==> src/rtl/frame_buf_multi.sv <==
// frame_buf_multi: single-clock ring of NUM_BUFS frame buffers. Whole frames are
// written by one stream and handed, in FIFO order, to a second stream.
module frame_buf_multi #(
    parameter int unsigned DATA_WIDTH = 32,
    parameter int unsigned ADDR_WIDTH = 3,
    parameter int unsigned NUM_BUFS   = 2
) (
    input  logic                            clk,
    input  logic                            reset,
    input  logic                            wr_en_in,
    input  logic                            rd_en_in,
    input  logic [DATA_WIDTH-1:0]           data_in,
    output logic [DATA_WIDTH-1:0]           data_out,
    output logic                            data_valid,
    output logic                            wr_rdy,
    output logic                            frame_rdy,
    output logic [$clog2(NUM_BUFS+1)-1:0]   buf_count,
    output logic                            overflow
);

    localparam int unsigned FRAME_LEN = 1 << ADDR_WIDTH;
    localparam int unsigned BUF_W     = $clog2(NUM_BUFS);
    localparam int unsigned CNT_W     = $clog2(NUM_BUFS + 1);
    localparam int unsigned DEPTH     = NUM_BUFS * FRAME_LEN;

    localparam logic [ADDR_WIDTH-1:0] LAST_ADDR = '1;
    localparam logic [BUF_W-1:0]      LAST_BUF  = BUF_W'(NUM_BUFS - 1);
    localparam logic [CNT_W-1:0]      FULL_CNT  = CNT_W'(NUM_BUFS);

    typedef enum logic {WIdle, WFill} w_state_t;
    typedef enum logic {RIdle, RRead} r_state_t;

    w_state_t w_state;
    r_state_t r_state;

    logic [DATA_WIDTH-1:0] mem [DEPTH];

    logic [BUF_W-1:0]      wr_buf;
    logic [BUF_W-1:0]      rd_buf;
    logic [ADDR_WIDTH-1:0] wr_addr;
    logic [ADDR_WIDTH-1:0] rd_addr;

    logic wr_fire;
    logic rd_fire;
    logic commit;
    logic rel;

    // Readiness depends on registered state only, never on the enables.
    assign wr_rdy    = (w_state == WFill) || (buf_count < FULL_CNT);
    assign frame_rdy = (buf_count != '0);

    assign wr_fire = !wr_en_in && wr_rdy;
    assign rd_fire = !rd_en_in && ((r_state == RRead) || frame_rdy);
    assign commit  = wr_fire && (wr_addr == LAST_ADDR);
    assign rel     = rd_fire && (rd_addr == LAST_ADDR);

    // Frame storage, indexed {buffer, word}; contents survive reset.
    always_ff @(posedge clk) begin
        if (wr_fire) begin
            mem[{wr_buf, wr_addr}] <= data_in;
        end
    end

    // Write FSM: fills wr_buf word by word, commits on the last word.
    always_ff @(posedge clk or negedge reset) begin
        if (!reset) begin
            w_state  <= WIdle;
            wr_buf   <= '0;
            wr_addr  <= '0;
            overflow <= 1'b0;
        end else begin
            overflow <= !wr_en_in && !wr_rdy;
            case (w_state)
                WIdle: begin
                    if (wr_fire) begin
                        wr_addr <= wr_addr + ADDR_WIDTH'(1);
                        w_state <= WFill;
                    end
                end
                WFill: begin
                    if (wr_fire) begin
                        // Address wraps to 0 after the last word.
                        wr_addr <= wr_addr + ADDR_WIDTH'(1);
                        if (commit) begin
                            wr_buf  <= (wr_buf == LAST_BUF) ? '0 : wr_buf + BUF_W'(1);
                            w_state <= WIdle;
                        end
                    end
                end
                default: w_state <= WIdle;
            endcase
        end
    end

    // Read FSM with registered read port; releases rd_buf on the last word.
    always_ff @(posedge clk or negedge reset) begin
        if (!reset) begin
            r_state    <= RIdle;
            rd_buf     <= '0;
            rd_addr    <= '0;
            data_out   <= '0;
            data_valid <= 1'b0;
        end else begin
            data_valid <= rd_fire;
            if (rd_fire) begin
                data_out <= mem[{rd_buf, rd_addr}];
            end
            case (r_state)
                RIdle: begin
                    if (rd_fire) begin
                        rd_addr <= rd_addr + ADDR_WIDTH'(1);
                        r_state <= RRead;
                    end
                end
                RRead: begin
                    if (rd_fire) begin
                        rd_addr <= rd_addr + ADDR_WIDTH'(1);
                        if (rel) begin
                            rd_buf  <= (rd_buf == LAST_BUF) ? '0 : rd_buf + BUF_W'(1);
                            r_state <= RIdle;
                        end
                    end
                end
                default: r_state <= RIdle;
            endcase
        end
    end

    // Committed-frame count; a same-cycle commit and release cancel out.
    always_ff @(posedge clk or negedge reset) begin
        if (!reset) begin
            buf_count <= '0;
        end else begin
            case ({commit, rel})
                2'b10:   buf_count <= buf_count + CNT_W'(1);
                2'b01:   buf_count <= buf_count - CNT_W'(1);
                default: buf_count <= buf_count;
            endcase
        end
    end

endmodule

==> config.mk <==
export PLATFORM = asap7
export DESIGN_NAME = frame_buf_multi
export DESIGN_NICKNAME = d
export VERILOG_FILES = /design/src/rtl/frame_buf_multi.sv
export SDC_FILE = /design/constraint.sdc
export NUM_CORES = 1
export LEC_CHECK = 0
export CELL_PAD_IN_SITES_DETAIL_PLACEMENT = 0
export CELL_PAD_IN_SITES_GLOBAL_PLACEMENT = 1
export CORE_UTILIZATION = 55
export CORNER = BC
export DETAILED_ROUTE_END_ITERATION = 8
export DONT_BUFFER_PORTS = 1
export GPL_TIMING_DRIVEN = 0
export PLACE_DENSITY = 0.91
export SLEW_MARGIN = 10
export SYNTH_ARGS = -nofsm -noshare
export SYNTH_HDL_FRONTEND = slang
export SYNTH_SLANG_ARGS = --single-unit
==> constraint.sdc <==
# times in ps, capacitances in fF
create_clock -name clk -period 450 [get_ports clk]
set_input_delay 22.5 -clock clk [delete_from_list [all_inputs] [get_ports clk]]
set_output_delay 22.5 -clock clk [all_outputs]
set_load 2 [all_outputs]
==> summary.txt, run 1 <==
Run status
  • Status: complete, no violations

Timing
  • RSZ-0062 raised after global routing: false
  • Slew margin rel.: between 40 and 50%
  • Final setup viols: 0
  • Worst-case clock skew: roughly 9 ps
  • Fin crit share: around 60%
  • Final hold vios: 0
  • FMAX: between 3000 and 4000 MHz
  • Min cycle time layout: roughly 270 ps
  • Slew @ Worst Pin: about 170 ps
  • Setup TNS: 0 ps
  • Slew Viols, Final: 0

Clock network
  • Post-CTS Setup Repair Bufs: 0
  • CTS tree: done
  • # resized after CTS: 0
  • CTS buffer count: 28
  • CTS Root Buffer Type: BUFx8
  • Clock Pin Slew Worst Setup and Hold Paths: roughly 15 ps
  • CTS Sinks: between 500 and 600
  • Worst skew pair latency: approximately 78 ps
  • H-Tree Depth: 1
  • Clock buffer depth: 3
  • CTS Hold Bufs: around 210

Synthesis
  • Yosys cell types: 32
  • Avg Cell Area, Syn: 0.1338 um2
  • Mapped Cells: around 2700
  • Asr flop ratio synth: around 8.2%
  • Primary FF master, synth: DFFHQNx1
  • XOR/XNOR Fraction of Synth Area: less than 1%
  • Simple-gate share of the synthesized area: a little under a quarter
  • Synthesized area: roughly 370 um2
  • Yosys warnings: 1
  • Adder-cell share of the synthesized area: 0%
  • Register area share after synthesis: a little under half
  • Compound-Gate Fraction of Synth Area: 23.83%
  • Register bit total from synthesis: 558
  • Largest family of logic cells by synthesized area: compound AO/OA/AOI/OAI gates

Floorplanning
  • FP Rows: between 90 and 100
  • Die Span Y: between 20 and 30 um
  • Top Ports: between 70 and 80
  • Die W: 27.80 um
  • Starting Density: ~55%
  • Full die area: 773.0 um2
  • Core footprint: around 660 um2

GRT
  • First-pass GRT wire length: 14390 um
  • Vias in the first global route: between 20000 and 25000
  • Pin count of the biggest net entering global routing: 39
  • Total track usage: 15.42%
  • Overflow after GRT: 0

Critical path
  • CP Cell Sequence: INVx1 > AND2x2 > BUFx2 > BUFx3 > NAND2x1 > AND4x1 > AO221x1
  • Crit path from: rd_addr[2]
  • Reg2Reg Setup Slack: about 180 ps
  • CP max stage delay: 48 ps
  • Crit. End Element: register
  • R2r startpoint: rd_addr[2]
  • Crit path max-delay family: buffers and inverters
  • Worst path bufs/invs: 3
  • Crit path max fanout: 10
  • CP required: 509 ps
  • Slowest CP cell: DFFASRHQNx1
  • WS Path Type: reg -> reg
  • Worst Path Arrival: about 330 ps
  • Startpoint class of the critical path: register
  • Worst reg2reg path endpoint: data_out[21]
  • Worst Reg2Reg Path Length in Cells: 7

Placement
  • Post-DP Area: ~380 um2
  • Routability cong.: around 0.63
  • PortBufs: 0
  • Placed cells: about 3000
  • Final HPWL from detailed placement: slightly above 7000 um

Worst hold path
  • Worst Hold End: mem[13][13]
  • Hold path startpoint: data_in[13]
  • Hold path depth: 5
  • HP Class: in -> reg

Drt
  • Drt via density: 8.220
  • WL M3: 5053 um
  • Vias: around 27000
  • M2 Wirelength: 3475 um
  • ANT nets after route: 0
  • Remaining DRCs: 0
  • M4 WL: about 1400 um
  • Routed Wire Length: 10140 um
  • 1st-pass router iterations: 6
  • Wirelength per Cell: 3.092 um
  • 1st-iter DRT viols: ~570

Final layout
  • Share of layout cells above drive strength 1: 30.51%
  • Area Overhead vs Synth: 9.994%
  • Nets: 3056
  • Final Instance Count excl. Fillers: 3280
  • Final Cell Area: 402.8 um2
  • N_diodes: 0

Flow run
  • Max Cap Violations: 0

Pwr
  • Pwr dens: between 20000 and 30000 mW/mm2
  • Static Leak: 243.0 nW
  • Worst vdd ir: ~7800 uV
  • Pwr Total: between 10 and 15 mW
synthesized netlist by cell type (7+ instances only):
cell | number | area, um2
XNOR2x2 | 7 | 1.123
BUFx4f | 9 | 1.050
OR3x1 | 33 | 2.887
BUFx3 | 38 | 3.324
NOR2x1 | 449 | 39.28
AND2x2 | 232 | 20.30
AO22x1 | 32 | 4.199
AO21x2 | 76 | 7.757
AND4x1 | 40 | 4.082
OA211x2 | 65 | 7.582
AO21x1 | 598 | 52.31
INVx1 | 113 | 4.943
NAND2x1 | 165 | 14.43
AOI221x1 | 32 | 6.532
DFFHQNx1 | 512 | 149.3
BUFx6f | 36 | 5.249
OA21x2 | 38 | 3.878
AND3x1 | 8 | 0.6998
AO221x1 | 32 | 4.666
DFFASRHQNx1 | 46 | 17.44
BUFx12f | 9 | 2.362
BUFx2 | 152 | 11.08
final cells by class:
class / instances / area (um2)
plain buffers: 244 / 23.07
clock buffers: 43 / 11.75
clock inverters: 9 / 0.7727
fillers: 3402 / 257.9
inverters: 115 / 5.088
multi-input cells: 1819 / 171.3
flip-flops and latches: 558 / 166.7
well taps: 238 / 6.940
tie cells: 46 / 2.012
repair buffers: 208 / 15.16
worst max-delay path by stage:
stage	to	cells after the start
floorplan	mem[8][11]	7
global placement	data_out[28]	7
detailed placement	data_out[28]	7
CTS	data_out[21]	7
global route	data_out[25]	7
finish	data_out[21]	7
report_power, final:
group / switching [mW] / leakage, nW / internal (mW)
Sequential: 0.681 / 83.3 / 3.69
Clock: 0.677 / 12.2 / 0.751
Combinational: 2.35 / 148 / 2.66
Total: 3.71 / 243 / 7.10
layer usage:
metal	vias to the layer above	GRT usage [%]	share of wire (%)
M7	-	0	0
M6	0	0	0.11
M5	5	2.379	2.3
M4	182	3.415	13
M3	2221	33.00	50
M2	14920	35.98	34
M1	9631	-	-
through the flow:
| stage | setup slack [ps] | hold WS (ps) | util (%) |
|---|---|---|---|
| 2_1_floorplan | 246.6 | 5.597 | - |
| 3_3_place_gp | 200.8 | 6.589 | 56.77 |
| 3_5_place_dp | 199.8 | 6.651 | 56.77 |
| 4_1_cts | 194.8 | 0.05742 | 60.96 |
| 5_1_grt | 181.8 | 3.809 | 60.96 |
| 6_report | 179.4 | 6.964 | 60.96 |
logic make-up (layout without fill, tap and decap cells):
logic type                count (synthesis)  count (layout)
xor gates and xnor gates                  8               8
DFF                                     558             558
AOI/OAI and AO/OA                       875             875
and+or+nand+nor                         936             936
buffers and inverters                   359             619
other                                     1              46
layout by cell type (no fill, tap or decap), drive strengths merged, types with 33 or more instances in the layout:
master,netlist,layout
AO21,674,674
DFFHQN,512,512
BUF,244,495
NOR2,449,449
AND2,232,232
NAND2,165,165
INV,115,124
OA211,65,65
DFFASRHQN,46,46
TIEHI,1,46
AND4,40,40
OA21,38,38
OR3,33,33
tightest hold or removal path, delay by kind of cell:
| family | cells | cell delay [ps] |
|---|---|---|
| buffers and inverters | 4 | 57 |
| AO/OA/AOI/OAI | 1 | 18 |
sequential cells by signal (all words and copies together) (netlist names):
| name | cells |
|---|---|
| mem | 512 |
| data_out | 32 |
| rd_addr | 3 |
| wr_addr | 3 |
| buf_count | 2 |
| data_valid | 1 |
| overflow | 1 |
| r_state | 1 |
| rd_buf | 1 |
| w_state | 1 |
| wr_buf | 1 |
(Power assumes the default switching activity.)
==> inputs of run 2 (changes only) <==
--- a/config.mk
+++ b/config.mk
@@ -5,14 +5,15 @@
 export SDC_FILE = /design/constraint.sdc
 export NUM_CORES = 1
 export LEC_CHECK = 0
+export ABC_AREA = 1
 export CELL_PAD_IN_SITES_DETAIL_PLACEMENT = 0
 export CELL_PAD_IN_SITES_GLOBAL_PLACEMENT = 1
-export CORE_UTILIZATION = 55
+export CORE_UTILIZATION = 51
 export CORNER = BC
 export DETAILED_ROUTE_END_ITERATION = 8
 export DONT_BUFFER_PORTS = 1
 export GPL_TIMING_DRIVEN = 0
-export PLACE_DENSITY = 0.91
+export PLACE_DENSITY = 0.87
 export SLEW_MARGIN = 10
 export SYNTH_ARGS = -nofsm -noshare
 export SYNTH_HDL_FRONTEND = slang
==> constraint.sdc (replaced) <==
# times in ps, capacitances in fF
create_clock -name clk -period 265 [get_ports clk]
set_input_delay 13.25 -clock clk [delete_from_list [all_inputs] [get_ports clk]]
set_output_delay 13.25 -clock clk [all_outputs]
set_load 2 [all_outputs]
==> summary.txt, run 2 <==
Run status
  • Status: complete, no violations

Final layout
  • Final Cell Area: ~440 um2
  • Max FFs per register: around 510
  • Share of layout cells above drive strength 1: between 10% and 20%
  • Nets: between 3000 and 4000
  • Top Registers: mem: 512 flops, data_out: 32 flops
  • Most common cell after layout, fill and taps aside: OAI21x1
  • N_diodes: 0
  • Biggest register: mem
  • Util after Layout: a little under three fifths
  • Most frequent cells in the layout: OAI21x1 (600), DFFHQNx1 (512), INVx1 (465), NAND2x1 (435), BUFx2 (369)
  • Area Overhead vs Synth: 9.196%

Clock network
  • Clock Pin Slew Worst Setup and Hold Paths: roughly 17 ps
  • Worst skew pair latency: roughly 81 ps
  • CTS Root Buffer Type: BUFx8
  • Clock buffer depth: 3
  • CTS tree: done
  • CTS Sinks: around 560
  • H-Tree Depth: 1
  • CTS buffer count: 29

Synthesis
  • Synth area leaders: DFFHQNx1 (37%), OAI21x1 (17%), NAND2x1 (9.4%)
  • Register area share after synthesis: around two fifths
  • Adder-cell share of the synthesized area: 0%
  • Yosys cell types: 27
  • Simple-gate share of the synthesized area: approximately 14%
  • Register bit total from synthesis: between 500 and 600
  • Top-count cell post-synth: OAI21x1
  • Avg Cell Area, Syn: about 0.13 um2
  • Compound-Gate Fraction of Synth Area: 33.82%
  • Largest family of logic cells by synthesized area: compound AO/OA/AOI/OAI gates
  • Synth top cells by count: OAI21x1 (600), DFFHQNx1 (512), INVx1 (465)
  • XOR/XNOR Fraction of Synth Area: less than 1%
  • Cell accounting for the most synthesized area: DFFHQNx1
  • Primary FF master, synth: DFFHQNx1
  • Asr flop ratio synth: under 10%
  • Synthesized area: between 400 and 500 um2
  • Area share of the largest cell type after synthesis: a little under two fifths
  • Mapped Cells: roughly 3100
  • Yosys warnings: 1

Pwr
  • Worst vdd ir: between 10000 and 15000 uV
  • Static Leak: 245.0 nW
  • Pwr dens: 42030 mW/mm2

Floorplanning
  • FP Rows: ~100
  • Full die area: about 910 um2
  • Die W: 30.19 um
  • Die Span Y: just over 30 um
  • Core footprint: approximately 800 um2
  • Starting Density: approximately half
  • Top Ports: 74

Drt
  • Drt via density: between 7 and 8
  • ANT nets after route: 0
  • Remaining DRCs: 0
  • Routed Wire Length: about 11000 um
  • 1st-pass router iterations: 4
  • Wirelength per Cell: 2.966 um
  • Vias: 29350
  • 1st-iter DRT viols: approximately 480

Timing
  • Worst-case clock skew: approximately 12 ps
  • Fin crit share: a little over nine tenths
  • FMAX: approximately 3800 MHz
  • Slew margin rel.: roughly 34%
  • Final hold vios: 0
  • Final setup viols: 0
  • Min cycle time layout: around 260 ps
  • Slew @ Worst Pin: 211.4 ps
  • Slew Viols, Final: 0

Critical path
  • Worst Path Arrival: 322 ps
  • Crit path max-delay family: buffers and inverters
  • CP Cell Sequence: BUFx3 > INVx2 > NOR2x2 > BUFx3 > BUFx2 > AOI22x1 > AOI21x1 > OAI21x1 > AOI21x1
  • WS Path Type: reg -> reg
  • Startpoint class of the critical path: register
  • Crit. End Element: register
  • Worst path bufs/invs: 4
  • Crit path max fanout: 10
  • Slowest CP cell: DFFASRHQNx1
  • CP max stage delay: between 30 and 40 ps
  • CP required: between 300 and 400 ps

GRT
  • Pin count of the biggest net entering global routing: between 40 and 50
  • Vias in the first global route: 25590
  • Overflow after GRT: 0
  • First-pass GRT wire length: around 16000 um
  • Total track usage: between 10% and 20%

Placement
  • Final HPWL from detailed placement: approximately 8400 um
  • PortBufs: 0
  • Routability cong.: approximately 0.63
  • Post-DP Area: 415.0 um2

Flow run
  • Max Cap Violations: 0

Worst hold path
  • HP Class: in -> reg
==> run 2: changes by cell type after synthesis, moves of 33 or more <==
cell / before / now
OR3x1: 33 / 0
AO21x1: 598 / 251
AO21x2: 76 / 0
NAND2x1: 165 / 435
AOI21x1: 1 / 295
AND2x2: 232 / 40
INVx1: 113 / 465
NOR2x1: 449 / 101
OA211x2: 65 / 0
OAI21x1: 0 / 600
AOI22x1: 0 / 64
AND4x1: 40 / 0
==> run 2: cell families after synthesis <==
kind of cell    count (synthesis)
compound gates               1224
flops                         558
simple gates                  623
buf+inv                       715
xor+xnor                        9
other cells                     1
==> run 2: final timing paths <==
path	startpoint	end	slack, ps	cells past startpoint
worst max-delay path	rd_addr[0]	data_out[26]	5	9
worst min-delay path	data_in[26]	mem[7][26]	1	6
worst max register to register	rd_addr[0]	data_out[26]	5	9
worst min register to register	mem[5][30]	mem[5][30]	43	2
max in group asynchronous	reset	data_out[25]	188	6
min in group asynchronous	reset	wr_addr[0]	7	6
==> run 2: power breakdown <==
| part | switching, mW | internal, mW | leakage, nW |
|---|---|---|---|
| registers | 0.724 | 6.06 | 85.5 |
| clock network | 1.14 | 1.17 | 11.3 |
| logic | 6.21 | 3.30 | 148 |
| total | 8.08 | 10.5 | 245 |
==> run 2: tightest hold or removal path, delay by kind of cell <==
kind,cells,cell delay (ps)
compound gates,1,17
buf+inv,5,62
==> run 2: repair_timing <==
action                                  in CTS  in global routing
endpoints found under the setup margin       0                 16
hold endpoints to repair                   564                  2
gates resized for setup                      0                  1
hold buffers                               213                  2
setup buffers                                0                  4
==> run 2: per-layer routing <==
layer | up-vias | GRT usage (%) | wire, um
M2 | 16720 | 34.00 | 3983
M3 | 1937 | 31.46 | 5677
M7 | - | 0 | 0
M1 | 10550 | - | -
M6 | 0 | 0 | 2
M5 | 2 | 1.496 | 160
M4 | 143 | 2.203 | 1166
==> run 2: through the flow <==
stage	worst slack, ps	instances	hold WS [ps]	total power, mW	setup TNS, ps
after floorplan	48.36	3175	-3.654	14.78	0
after global placement	16.76	3436	-2.473	16.00	0
after detailed placement	13.83	3436	-2.457	16.15	0
after CTS	7.948	3700	0.03964	18.51	0
after global routing	-0.8758	3706	0.2178	19.07	-0.9573
final	4.814	3706	1.293	18.61	0
==> run 2: final cells by class <==
cell class              instances  area (um2)
fillers                      3990       347.3
multi-input cells            1856       195.9
flip-flops and latches        558       166.7
plain buffers                 247       22.18
inverters                     468       20.57
repair buffers                219       16.02
clock buffers                  42       10.94
well taps                     261       7.611
tie cells                      46       2.012
clock inverters                 9      0.7144
